**config.mk**
```make
export PLATFORM = ihp-sg13g2
export DESIGN_NAME = ps2_scan_ctrl
export DESIGN_NICKNAME = d
export VERILOG_FILES = /design/src/rtl/ps2_scan_ctrl.sv
export SDC_FILE = /design/constraint.sdc
export NUM_CORES = 1
export LEC_CHECK = 0
export ABC_AREA = 1
export ABC_CLOCK_PERIOD_IN_PS = 2210
export BUFFER_PORTS_ARGS = -buffer_cell sg13g2_buf_2
export CORE_MARGIN = 22
export CORE_UTILIZATION = 30
export DETAILED_ROUTE_END_ITERATION = 8
export REMOVE_ABC_BUFFERS = 1
export SLEW_MARGIN = 20
export SYNTH_ARGS = -nofsm -noshare
export SYNTH_HDL_FRONTEND = slang
export SYNTH_SLANG_ARGS = --single-unit
```
**constraint.sdc**
```tcl
create_clock -name clk_i -period 2.21 [get_ports clk_i]
set_input_delay 0.1105 -clock clk_i [delete_from_list [all_inputs] [get_ports clk_i]]
set_output_delay 0.1105 -clock clk_i [all_outputs]
set_load 0.05 [all_outputs]
```
**src/rtl/ps2_scan_ctrl.sv**
```systemverilog
// PS/2 scancode sequencer: frame check, E0/F0 prefix decode and an event FIFO.
// Define PS2_TIMEOUT_EN to abandon a pending prefix after TIMEOUT_CYC idle cycles.
module ps2_scan_ctrl #(
    parameter int unsigned FIFO_DEPTH  = 4,
    parameter int unsigned ERR_W       = 8,
    parameter int unsigned TIMEOUT_CYC = 100000
) (
    input  logic                          clk_i,
    input  logic                          rst_ni,
    input  logic                          frame_valid_i,
    input  logic [10:0]                   frame_i,
    output logic                          ev_valid_o,
    input  logic                          ev_ready_i,
    output logic [7:0]                    ev_code_o,
    output logic                          ev_ext_o,
    output logic                          ev_break_o,
    output logic [$clog2(FIFO_DEPTH):0]   fifo_level_o,
    output logic                          ovf_o,
    input  logic                          ovf_clr_i,
    output logic [ERR_W-1:0]              err_cnt_o
);

    localparam int unsigned PtrW = $clog2(FIFO_DEPTH);
    localparam int unsigned LvlW = PtrW + 1;

    typedef enum logic [1:0] {StIdle, StExt, StBrk, StExtBrk} state_e;

    state_e            state_q, state_d, state_eff;
    logic [7:0]        byte_w;
    logic              frame_good, frame_bad, code_err, tmo_expire;
    logic              push, push_ok, pop, full, drop, err_inc;
    logic [9:0]        ev_new;
    logic [9:0]        mem_q [FIFO_DEPTH];
    logic [9:0]        head_q, head_d;
    logic [PtrW-1:0]   wr_ptr_q, wr_ptr_d, rd_ptr_q, rd_ptr_d;
    logic [LvlW-1:0]   count_q, count_d;
    logic              ovf_q, ovf_d;
    logic [ERR_W-1:0]  err_q, err_d;

    assign byte_w     = frame_i[8:1];
    assign frame_good = frame_valid_i & ~frame_i[0] & frame_i[10] & (^frame_i[9:1]);
    assign frame_bad  = frame_valid_i & ~frame_good;

`ifdef PS2_TIMEOUT_EN
    localparam int unsigned TmoW = $clog2(TIMEOUT_CYC + 1);

    logic [TmoW-1:0] tmo_q, tmo_d;

    // Expiry cycle behaves as IDLE so a coincident frame starts a fresh sequence.
    assign tmo_expire = (state_q != StIdle) && (tmo_q == TmoW'(TIMEOUT_CYC));

    always_comb begin
        tmo_d = tmo_q + TmoW'(1);
        if (frame_valid_i || (state_q == StIdle) || tmo_expire) begin
            tmo_d = '0;
        end
    end

    always_ff @(posedge clk_i or negedge rst_ni) begin
        if (!rst_ni) begin
            tmo_q <= '0;
        end else begin
            tmo_q <= tmo_d;
        end
    end
`else
    logic unused_tmo_cfg;

    assign unused_tmo_cfg = ^TIMEOUT_CYC;
    assign tmo_expire     = 1'b0;
`endif

    assign state_eff = tmo_expire ? StIdle : state_q;

    always_comb begin
        state_d  = state_eff;
        push     = 1'b0;
        ev_new   = {byte_w, 2'b00};
        code_err = 1'b0;
        if (frame_good) begin
            unique case (state_eff)
                StIdle: begin
                    if (byte_w == 8'hE0) begin
                        state_d = StExt;
                    end else if (byte_w == 8'hF0) begin
                        state_d = StBrk;
                    end else if ((byte_w == 8'h00) || (byte_w == 8'hFF)) begin
                        code_err = 1'b1;
                    end else begin
                        push = 1'b1;
                    end
                end
                StExt: begin
                    if (byte_w == 8'hF0) begin
                        state_d = StExtBrk;
                    end else if (byte_w != 8'hE0) begin
                        push    = 1'b1;
                        ev_new  = {byte_w, 2'b10};
                        state_d = StIdle;
                    end
                end
                StBrk: begin
                    if (byte_w == 8'hE0) begin
                        state_d = StExtBrk;
                    end else if (byte_w != 8'hF0) begin
                        push    = 1'b1;
                        ev_new  = {byte_w, 2'b01};
                        state_d = StIdle;
                    end
                end
                StExtBrk: begin
                    if ((byte_w != 8'hE0) && (byte_w != 8'hF0)) begin
                        push    = 1'b1;
                        ev_new  = {byte_w, 2'b11};
                        state_d = StIdle;
                    end
                end
                default: state_d = StIdle;
            endcase
        end
    end

    assign err_inc = frame_bad | code_err | tmo_expire;

    always_comb begin
        err_d = err_q;
        if (err_inc && (err_q != {ERR_W{1'b1}})) begin
            err_d = err_q + ERR_W'(1);
        end
    end

    assign ev_valid_o = (count_q != '0);
    assign full       = (count_q == LvlW'(FIFO_DEPTH));
    assign pop        = ev_valid_o & ev_ready_i;
    assign push_ok    = push & (~full | pop);
    assign drop       = push & full & ~pop;

    always_comb begin
        wr_ptr_d = wr_ptr_q;
        rd_ptr_d = rd_ptr_q;
        count_d  = count_q;
        if (push_ok) begin
            wr_ptr_d = wr_ptr_q + PtrW'(1);
        end
        if (pop) begin
            rd_ptr_d = rd_ptr_q + PtrW'(1);
        end
        if (push_ok && !pop) begin
            count_d = count_q + LvlW'(1);
        end else if (!push_ok && pop) begin
            count_d = count_q - LvlW'(1);
        end
    end

    // Head register: the pushed entry becomes head if nothing older survives this cycle.
    always_comb begin
        head_d = head_q;
        if (count_d != '0) begin
            if ((count_q == '0) || ((count_q == LvlW'(1)) && pop)) begin
                head_d = ev_new;
            end else begin
                head_d = mem_q[rd_ptr_d];
            end
        end
    end

    assign ovf_d = (ovf_q & ~ovf_clr_i) | drop;

    always_ff @(posedge clk_i) begin
        if (push_ok) begin
            mem_q[wr_ptr_q] <= ev_new;
        end
    end

    always_ff @(posedge clk_i or negedge rst_ni) begin
        if (!rst_ni) begin
            state_q  <= StIdle;
            head_q   <= '0;
            wr_ptr_q <= '0;
            rd_ptr_q <= '0;
            count_q  <= '0;
            ovf_q    <= 1'b0;
            err_q    <= '0;
        end else begin
            state_q  <= state_d;
            head_q   <= head_d;
            wr_ptr_q <= wr_ptr_d;
            rd_ptr_q <= rd_ptr_d;
            count_q  <= count_d;
            ovf_q    <= ovf_d;
            err_q    <= err_d;
        end
    end

    assign ev_code_o    = head_q[9:2];
    assign ev_ext_o     = head_q[1];
    assign ev_break_o   = head_q[0];
    assign fifo_level_o = count_q;
    assign ovf_o        = ovf_q;
    assign err_cnt_o    = err_q;

endmodule
```
======== After elaboration in Yosys (flattened, before gate mapping) ========
Memories as Yosys holds them, arrays and structs flattened.
Index checks and enable logic that the tools add are counted.
operators by class
  add/subtract/negate cells ............... 5
  equality and inequality tests ........... 15
  mux-type cells .......................... 37
  bitwise gates (word level) .............. 17
  reduce and logical (&&, ||, !) cells .... 16
operator list
  cell                                                             number
  2-bit two-way mux                                                13
  8-bit == test, second input constant                             3
  8-bit != test, second input constant                             3
  1-bit two-way mux                                                18
  10-bit two-way mux                                               1
  1-bit AND                                                        9
  3-bit != test, second input constant                             3
  9-bit parity                                                     1
  8-bit by 1-bit adder with 8-bit output, second input constant    1
  8-bit zero test                                                  1
  2-bit case mux with 4 select lines                               1
  3-bit two-way mux                                                2
  2-bit case mux with 3 select lines                               1
  3-bit nonzero test                                               2
  1-bit logical AND                                                5
  1-bit inverter                                                   5
  5-bit AND reduction                                              1
  2-bit by 1-bit adder with 2-bit output, second input constant    2
  2-bit == test, second input constant                             2
  1-bit case mux with 4 select lines                               1
  3-bit by 1-bit adder with 3-bit output, second input constant    1
  3-bit by 1-bit == test with 1-bit output, second input constant  1
  3-bit == test, second input constant                             1
  3-bit zero test                                                  1
  other kinds (7)                                                  11
storage, ports and cells
  flip-flop bits (word level) ............. 28
  memory bits (writable) .................. 40
  word-level logic and storage cells ...... 98
  memories kept ........................... 1
memory list
  memory  depth  bits a word  rd ports  clocked after memory_dff  write ports  RTL line  text
  mem_q   4      10           1         0                         1            33        logic [9:0] mem_q [FIFO_DEPTH];

======== Depth between registers and ports, before layout ========
Gate-level depths: netlist of run 1.
  depth after elaboration ................. 13
  gate-level depth with buffers ........... 17

======== Least setup slack after synthesis of run 1 ========
OpenSTA, ideal clock, no wires.
  path kind ............................... reg-to-reg
  from .................................... reg count_q[0] (netlist: fifo_level_o[0])
  to ...................................... reg head_q[6]
  library setup time ...................... 0.121 ns
  arrival time ............................ 1.724 ns
  required time ........................... 2.089 ns
  path slack .............................. 0.365 ns
  stages on the path, launching flop included .. 14
  buffers on the path ..................... 1
  period minus slack after synthesis ...... 1.845 ns
  path through ............................ dfrbpq_1 nor2_1 nand2_1 nand2_1 nor2_1 inv_1 nand2b_1 nand2_1 buf_1 mux2_1 a21oi_1 a22oi_1 nand2_1 nand2_1
between the ends
  longest elaborated chain between the ends .. 9
  elaborated cells on any way between the ends .. 22
  classes of those cells .................. add/sub (2); eq/ne (2); mux (4); bitwise (4); reduce/logical (9); memory (1)
ends and longest elaborated chain
  item                    RTL line  text
  start, declared         36        logic [LvlW-1:0] count_q, count_d;
  start signal, assigned  189       count_q <= count_d;
  3-bit nonzero test (*)  132       assign ev_valid_o = (count_q != '0);
  net ev_valid_o          12        output logic ev_valid_o,
  1-bit AND (*)           134       assign pop = ev_valid_o & ev_ready_i;
  1-bit OR                135       assign push_ok = push & (~full | pop);
  1-bit AND               135
  1-bit zero test         150       end else if (!push_ok && pop) begin
  1-bit logical AND       150
  3-bit two-way mux       150
  3-bit two-way mux       148       if (push_ok && !pop) begin
  3-bit nonzero test      158       if (count_d != '0) begin
  end signal, assigned    178       head_q <= '0;
  end signal, assigned    186       head_q <= head_d;
  end, declared           34        logic [9:0] head_q, head_d;
The timed path passes the listed nets; every way through them passes the cells marked *.
A chain may end at the register's enable or synchronous reset.

======== Worst setup path after layout of run 1 ========
  from .................................... reg state_q[1]
  to ...................................... reg head_q[9]
between the ends
  longest elaborated chain between the ends .. 9
  elaborated cells on any way between the ends .. 13
  classes of those cells .................. eq/ne (3); mux (4); bitwise (1); reduce/logical (5)
ends and longest elaborated chain
  item                                    RTL line  text
  start, declared                         28        state_e state_q, state_d, state_eff;
  start signal, assigned                  177       state_q <= StIdle;
  start signal, assigned                  185       state_q <= state_d;
  2-bit == test (tied with other cells)   81        unique case (state_eff)
  1-bit case mux with 4 select lines (*)  81
  1-bit two-way mux (*)                   80        if (frame_good) begin
  1-bit AND (*)                           135
  1-bit zero test                         150
  1-bit logical AND                       150
  3-bit two-way mux                       150
  3-bit two-way mux (*)                   148
  3-bit nonzero test (*)                  158
Mark *: on every way between the ends. The rest lies on a longest branch, timed or not.

==> results of run 1 <==
## cells by family after synthesis
kind of cell	Yosys count
flip-flops	68
other	1
AO/OA/AOI/OAI	87
buffers and inverters	59
XOR/XNOR	12
multiplexers	8
AND/OR/NAND/NOR	188
## repair_timing
item / in CTS / in global routing
resized for setup: 0 / 0
endpoints found under the hold margin: 1 / 0
hold buffers: 1 / 0
## state kept, by name (all words and copies together) (netlist names)
| name | flops |
|---|---|
| rd_ptr_q | 2 |
| fifo_level_o | 3 |
| ovf_o | 1 |
| wr_ptr_q | 2 |
| mem_q | 40 |
| head_q | 10 |
| err_cnt_o | 8 |
| state_q | 2 |
## Yosys cell counts (all sizes together)
library cell and number:
mux2 8, or2 1, nor3 7, o21ai 57, nor2 17, nor2b 6, a21o 1, nand3 40
tiehi 1, nand2b 15, dfrbpq 68, and2 1, xnor2 9, inv 43, xor2 3, a22oi 5
nand2 98, nand4 2, nor4 1, buf 16, a21oi 24
## stage by stage
| stage | power [mW] | util, % | std cells |
|---|---|---|---|
| after detailed placement | 4.27 | 33.9 | 512 |
| final | 5.80 | 37.8 | 542 |
| after global routing | 6.10 | 37.8 | 542 |
| after global placement | 4.22 | 33.9 | 512 |
| after CTS | 5.83 | 37.8 | 542 |
| after floorplan | 3.71 | - | 446 |
## routing by layer
metal | global-route usage (%) | share of wire [%]
Metal2 | 11.6 | 51
Metal3 | 8.48 | 47
Metal4 | 0 | 1.6
Metal5 | 0 | 0.25
## worst max-delay path, stage by stage, from the launching register on
cell      delay (ns)
dfrbpq_1        0.22
inv_1           0.08
nand2_1         0.08
a21oi_1         0.11
nor3_2          0.21
nand4_1         0.33
a21oi_1         0.26
nand3_1         0.16
buf_1           0.17
nand2_1         0.06
nand2_1         0.06
## worst max path at each step
stage / cells after the start / endpoint / slack, ns
4_1_cts: 10 / head_q[9]$_DFFE_PN0P_ / 0.32
6_report: 10 / head_q[9]$_DFFE_PN0P_ / 0.34
3_5_place_dp: 12 / head_q[9]$_DFFE_PN0P_ / 0.20
3_3_place_gp: 11 / mem_q[0][9]$_DFFE_PP_ / 0.21
2_1_floorplan: 8 / head_q[0]$_DFFE_PN0P_ / 0.11
5_1_grt: 10 / head_q[9]$_DFFE_PN0P_ / 0.1
## final cells by class
class | instances | area [um2] | area share, %
sequential | 68 | 3330 | 42.3
multi-input combinational | 295 | 2650 | 33.6
clock buffer | 17 | 749 | 9.51
timing repair buffer | 67 | 564 | 7.16
clock inverter | 12 | 65.3 | 0.829
inverter | 43 | 234 | 2.97
tie | 40 | 290 | 3.68
## where the power goes
part           switching (mW)  internal (mW)
clock network           0.446           1.10
registers               0.196           2.36
logic                    1.11          0.591
total                    1.76           4.04
==> impl_metrics.toml, run 1 <==
[outcome]
status = "complete, but fails checks"
violations = "max-fanout violations"

[setup_path]
rrSetupSlack_ns = 0.34
r2r_end = "head_q[9]$_DFFE_PN0P_"
reg2reg_from = "state_q[1]$_DFFE_PN0P_"
crit_fanout = 8
cp.required_ns = 2.38
critPathKind = "register to register"
cp-start-kind = "register"
endpoint_kind = "register"
cp-startpoint = "state_q[1]$_DFFE_PN0P_"
arrival_ns = 2.04
rr_worst_depth = 10

[layout]
num_antenna_cells = 0
stdcell_area_um2 = 7880
drive_above_1_share_pct = 11.1
layout_commonest_cell = "nand2_1"
final_cell_mix = "nand2_1, dfrbpq_1, o21ai_1"
syn2layout_area_growth_pct = 24.2
nets = 548
fillers = 1338

[grt]
grt_pass1_vias = 3100
grt.overflow.total = 0
antenna_found_initial = 0
track_usage_pct = 4.95
grt_max_degree = 17
grt_pass1_wl_um = 20000

[detailed_routing]
routed-wl-metal3_um = 6000
drt-wirelength-per-cell_um = 23.5
drt_iter0_markers = 150
metal4_wirelength_um = 208
viasPerCell = 5.61
antenna_left = 0
wl_metal2_um = 6500
wl_um = 12700
drc = 0
first_pass_iters = 4
vias = 3040

[sta]
clock_skew_ns = 0.00967
fin_tns_setup_ns = 0
setup_viol = 0
final_hold_viol_count = 0
fin_hold_ws_ns = 0.0576
drv_slew = 0
fin_crit_sh_pct = 84.7
worstMarginPinSlew_ns = 0.330
drv_fanout = 1
period_minus_slack_ns = 1.87
max_freq_mhz = 534
maxSlewHeadroom_pct = 86.8
rsz0062_at_grt = "no"
layout_setup_ws_ns = 0.338

[floorplan]
taps = 0
start_util_pct = 30.5
dieArea_um2 = 35900
die_w_um = 189
row_count = 38
core-area_um2 = 20800
io_pins = 39
dieHeight_um = 189

[placement]
place_area_um2 = 7050
dp_worst_setup_slack_ns = 0.201
place.gp.congestion = 0.504
dp_hpwl_um = 9960
io_buffer_count = 38

[yosys]
synth_xor_area_share_pct = 2.75
yosysTopAreaCellShare_pct = 52.5
yosys.area_share.simple_pct = 24.0
syn_area_per_cell_um2 = 15.0
synth_comb_area_leader = "simple AND/OR/NAND/NOR gates"
ys_types = 26
ys_seq_area_share_pct = 52.5
synthMuxAreaShare_pct = 2.29
ys_ff_latch = 68
synth_area_um2 = 6340
synth_top_area_cell = "dfrbpq_1"
synth-compound-area-share_pct = 12.6
syn_inst = 423
synth_area_leaders = "dfrbpq_1, nand2_1, o21ai_1"
synth_warnings = 1

[clocking]
cts_tree = "built"
post-cts-setup-buffers = 0
cts_root_buf = "buf_8"
worstSkewPairLatency_ns = 0.30
clock_path_buffers = 2
clk_pin_slew_ns = 0.03
cts_buffers = 17
h-tree-depth = 4
clock-sinks = 68

[pwr]
ir_drop_mv = 7.22
power_density_nw_per_um2 = 736
static-leakage-power_nw = 850

[min_path]
min_path_type = "primary input to asynchronous set/reset pin"

[run]
max-cap-violations = 0
Note: power is estimated with default switching activity, not from simulation.
==> run 2: changes to the inputs <==
ABC_CLOCK_PERIOD_IN_PS = 1850   (was 2210)
clock period = 1.85 ns   (was 2.21 ns; I/O delays follow)
==> run 2 against run 1 <==
The flow still finishes with violations (max-fanout violations). Clock power up 20%. Clock-buffer cell count unchanged. Sequential power up 19%. Setup slack worse by 0.14 ns. Die area unchanged. Non-clock buffer count up 9. Combinational power up 23%. Sequential share of layout area down 0.66 points. Register-to-register slack worse by 0.14 ns. Global-route usage down 0.082 points. Sequential cell count unchanged. Critical endpoint is now head_q[0]$_DFFE_PN0P_. Largest cell class unchanged.
==> impl_metrics.toml, run 2 (synthesis gave the netlist of run 1 again) <==
[floorplan]
core-area_um2 = 20800
io_pins = 39
taps = 0
die_w_um = 189
start_util_pct = 30.5
dieArea_um2 = 35900
row_count = 38
dieHeight_um = 189

[clocking]
clock_path_buffers = 2
cts_root_buf = "buf_8"
worstSkewPairLatency_ns = 0.29
cts_tree = "built"
cts_buffers = 17
post-cts-setup-buffers = 0
clk_pin_slew_ns = 0.03
clock-sinks = 68
h-tree-depth = 4

[pwr]
power_density_nw_per_um2 = 873
static-leakage-power_nw = 840
power.total_mw = 6.99
ir_drop_mv = 15.6

[layout]
largest_register = "mem_q"
final_util_pct = 38.4
fillers = 1348
nets = 557
multi_input_area_um2 = 2650
largest_reg_flops = 40
syn2layout_area_growth_pct = 26.2
final_cell_mix = "nand2_1, dfrbpq_1, o21ai_1"
drive_above_1_share_pct = 13.4
num_antenna_cells = 0
layout_commonest_cell = "nand2_1"
seq_area_um2 = 3330

[placement]
place.gp.congestion = 0.510
dp_worst_setup_slack_ns = 0.148
io_buffer_count = 38
dp_hpwl_um = 9640

[grt]
track_usage_pct = 4.87
grt.overflow.total = 0
grt_max_degree = 17
globalRoute.busiestLayer = "Metal2"
antenna_found_initial = 0
grt_pass1_vias = 3117
use_metal2_pct = 11.3
gr-usage-metal3_pct = 8.33
grtUsagemetal4_pct = 0.150
grt_pass1_wl_um = 19600

[run]
max-cap-violations = 0

[detailed_routing]
viasPerCell = 5.55
drt_iter0_markers = 135
vias = 3060
drc = 0
first_pass_iters = 4
wl_metal2_um = 6100
routed-wl-metal3_um = 5980
metal4_wirelength_um = 351
antenna_left = 0
drt-wirelength-per-cell_um = 22.6
wl_um = 12400

[setup_path]
crit_fanout = 8
rr_worst_depth = 14
critPathKind = "register to register"
cp-start-kind = "register"
endpoint_kind = "register"
arrival_ns = 1.82
r2r_end = "head_q[0]$_DFFE_PN0P_"
reg2reg_from = "fifo_level_o[0]$_DFF_PN0_"
cp.required_ns = 2.02
rrSetupSlack_ns = 0.20

[sta]
fin_crit_sh_pct = 89.1
clock_skew_ns = 0.00310
maxSlewHeadroom_pct = 89.0
worstMarginPinSlew_ns = 0.276
drv_slew = 0
max_freq_mhz = 607
setup_viol = 0
drv_fanout = 1
layout_setup_ws_ns = 0.202
fin_hold_ws_ns = 0.0141
rsz0062_at_grt = "no"
final_hold_viol_count = 0
period_minus_slack_ns = 1.65
fin_tns_setup_ns = 0

[outcome]
violations = "max-fanout violations"
status = "complete, but fails checks"

[min_path]
min_path_type = "primary input to asynchronous set/reset pin"
run 2: worst max-delay path by stage:
| stage | to | start | cells past startpoint | slack, ns |
|---|---|---|---|---|
| after floorplan | head_q[0]$_DFFE_PN0P_ | fifo_level_o[0]$_DFF_PN0_ | 8 | -0.25 |
| after global placement | head_q[1]$_DFFE_PN0P_ | frame_i[2] | 16 | 0.17 |
| after detailed placement | head_q[0]$_DFFE_PN0P_ | frame_i[2] | 14 | 0.15 |
| after CTS | head_q[2]$_DFFE_PN0P_ | fifo_level_o[0]$_DFF_PN0_ | 15 | 0.16 |
| after global routing | head_q[4]$_DFFE_PN0P_ | fifo_level_o[0]$_DFF_PN0_ | 15 | 0.005 |
| final | head_q[0]$_DFFE_PN0P_ | fifo_level_o[0]$_DFF_PN0_ | 14 | 0.20 |
run 2: what timing repair did:
item                                    in CTS  in global routing
hold buffers                                 1                  0
gates resized for setup                      0                  2
endpoints found under the hold margin        1                  0
endpoints found under the setup margin       0                  3
run 2: area by class of cell:
| cell class | instances | share of cell area [%] |
|---|---|---|
| sequential | 68 | 41.6 |
| multi-input combinational | 295 | 33.0 |
| clock buffer | 17 | 9.36 |
| timing repair buffer | 76 | 8.61 |
| tie | 40 | 3.63 |
| inverter | 43 | 2.92 |
| clock inverter | 12 | 0.816 |
run 2: report_power, final:
part / switching, mW / internal (mW) / total, mW
clock network: 0.535 / 1.31 / 1.85
logic: 1.32 / 0.777 / 2.10
registers: 0.231 / 2.81 / 3.04
run 2: through the flow:
step	std cells	area (um2)
after CTS	551	8000
final	551	8010
after global placement	521	7170
after global routing	551	8010
after detailed placement	521	7170
after floorplan	446	6500
run 2: routing by layer:
layer / vias to the layer above / share of wire [%]
Metal4: 0 / 2.8
Metal1: 1648 / -
Metal5: - / 0
Metal3: 45 / 48
Metal2: 1367 / 49
run 2: critical path, cell delays in order (launching register included):
cell and delay, ns:
dfrbpq_1 0.24, nor2_1 0.14, nand2_1 0.12, nand2_1 0.09, nor2_1 0.06, inv_1 0.04, nand2_1 0.06, inv_1 0.15
buf_2 0.18, o21ai_1 0.08, a21oi_1 0.07, a21oi_1 0.05, o21ai_1 0.13, nand2_1 0.08, nand2_1 0.05
==> run 3: changes to the inputs <==
BUFFER_PORTS_ARGS = unset   (was -buffer_cell sg13g2_buf_2)
DONT_BUFFER_PORTS = 1   (was unset)
==> run 3 against run 2 <==
The flow still finishes with violations (max-fanout violations). Critical path depth decreased by 3. Register-to-register slack about the same. Total power decreased by 2.1%. Maximum frequency increased by 0.23%. Final area decreased by 3.1%. Clock power about the same.
==> impl_metrics.toml, run 3 (synthesis gave the netlist of run 1 again) <==
[pwr]
swShare_pct = 30.5
seqPwrFrac_pct = 48.8
ir_drop_mv = 41.2
power_density_nw_per_um2 = 881
comb_power_share_pct = 24.1
static-leakage-power_nw = 853
power_frac_clock_pct = 27.1
power.total_mw = 6.84
intPower_mw = 4.75
p_switching_mw = 2.09

[clocking]
cts_buffers = 17
clock-sinks = 68
h-tree-depth = 4
clock_path_buffers = 2
clk_pin_slew_ns = 0.03
worstSkewPairLatency_ns = 0.30
postCtsResizedCells = 0
cts_root_buf = "buf_8"
cts_tree = "built"

[sta]
rsz0062_at_grt = "no"
max_freq_mhz = 608
period_minus_slack_ns = 1.64
worstMarginPinSlew_ns = 0.324
drv_fanout = 1
clock_skew_ns = 0.0205
drv_slew = 0
final_hold_viol_count = 0
maxSlewHeadroom_pct = 87.1
setup_viol = 0
fin_crit_sh_pct = 88.9

[detailed_routing]
vias = 2970
drt_iter0_markers = 178
wl_um = 12800
first_pass_iters = 4
antenna_left = 0
metal4_wirelength_um = 572
wl_metal2_um = 6200
drt-wirelength-per-cell_um = 24.3
drc = 0
viasPerCell = 5.66
routed-wl-metal3_um = 6010

[outcome]
violations = "max-fanout violations"
status = "complete, but fails checks"

[floorplan]
dieArea_um2 = 35900
row_count = 38
dieHeight_um = 189
start_util_pct = 30.5
die_w_um = 189
core-area_um2 = 20800
taps = 0
io_pins = 39

[grt]
grt.overflow.total = 0
grt_pass1_vias = 2878
antenna_found_initial = 0
track_usage_pct = 4.83
grt_max_degree = 29
grt_pass1_wl_um = 19100

[placement]
place_area_um2 = 6760
place.gp.congestion = 0.517
dp_hpwl_um = 9680
dp.cells = 479
io_buffer_count = 0

[setup_path]
crit_chain = "buf_1 > nand3_1 > nand4_1 > buf_1 > nand2_1 > nand2_1 > nand2_2 > nor2_2 > buf_1 > nand3_1 > nand2_1"
cp.required_ns = 2.03
crit_fanout = 8
cp-start-kind = "register"
cp_slowest_cell = "nand3_1"
cpPeakStageDelay_ns = 0.25
endpoint_kind = "register"
arrival_ns = 1.82
critPathKind = "register to register"

[layout]
largest_register = "mem_q"
layout_commonest_cell = "nand2_1"
stdcell_area_um2 = 7760
nets = 531
fillers = 1349
syn2layout_area_growth_pct = 22.3
fin_cells = 525
largest_reg_flops = 40
num_antenna_cells = 0
drive_above_1_share_pct = 5.33
final_cell_mix = "nand2_1, dfrbpq_1, o21ai_1"

[min_path]
min_path_type = "primary input to register"

[run]
max-cap-violations = 0
[run 3: power groups by stage]
| stage | Combinational [mW] | Clock, mW | Sequential [mW] |
|---|---|---|---|
| floorplan | 1.10 | 0 | 3.33 |
| global placement | 1.58 | 0 | 3.36 |
| detailed placement | 1.62 | 0 | 3.37 |
| CTS | 1.64 | 1.89 | 3.35 |
| global route | 1.83 | 1.95 | 3.39 |
| finish | 1.65 | 1.85 | 3.34 |
[run 3: final timing paths]
| check | cells past startpoint | slack [ns] | end | from |
|---|---|---|---|---|
| setup / recovery | 11 | 0.21 | head_q[8]$_DFFE_PN0P_ | fifo_level_o[2]$_DFF_PN0_ |
| hold / removal | 2 | 0.007 | mem_q[3][7]$_DFFE_PP_ | frame_i[6] |
| setup reg to reg | 11 | 0.21 | head_q[8]$_DFFE_PN0P_ | fifo_level_o[2]$_DFF_PN0_ |
| hold reg to reg | 2 | 0.28 | mem_q[3][2]$_DFFE_PP_ | mem_q[3][2]$_DFFE_PP_ |
| max in group asynchronous | 4 | 0.88 | head_q[4]$_DFFE_PN0P_ | rst_ni |
| min in group asynchronous | 2 | 0.40 | head_q[3]$_DFFE_PN0P_ | rst_ni |
[run 3: area by class of cell]
class                      instances  area [um2]  area share (%)
inverter                          43         234            3.02
multi-input combinational        295        2650            34.1
sequential                        68        3330            42.9
timing repair buffer              50         441            5.68
tie                               40         290            3.74
clock inverter                    12        65.3           0.842
clock buffer                      17         749            9.66
[run 3: stage by stage]
step | util, % | setup slack, ns | setup TNS (ns) | hold slack (ns)
after floorplan | - | -0.252 | -2.52 | 0.190
after global placement | 32.5 | 0.179 | 0 | 0.204
after detailed placement | 32.5 | 0.141 | 0 | 0.205
after CTS | 36.8 | 0.180 | 0 | 0.00174
after global routing | 37.3 | 0.00867 | 0 | 0.00105
final | 37.3 | 0.206 | 0 | 0.00704
[run 3: routing by layer]
| metal | track usage (%) | up-vias | share of wire [%] |
|---|---|---|---|
| Metal3 | 7.99 | 58 | 47 |
| Metal2 | 11.3 | 1307 | 49 |
| Metal5 | 0 | - | 0 |
| Metal1 | - | 1605 | - |
| Metal4 | 0.449 | 0 | 4.5 |
[run 3: worst max-delay path: cells and delay by family, from the launching register on]
kind          cells  cell delay, ns
buf+inv           3            0.51
simple gates      8            0.82
flops             1            0.18
[run 3: timing repair]
action | CTS | global route
setup buffers | 0 | 7
hold endpoints to repair | 36 | 0
setup endpoints to repair | 0 | 11
hold buffers | 5 | 0
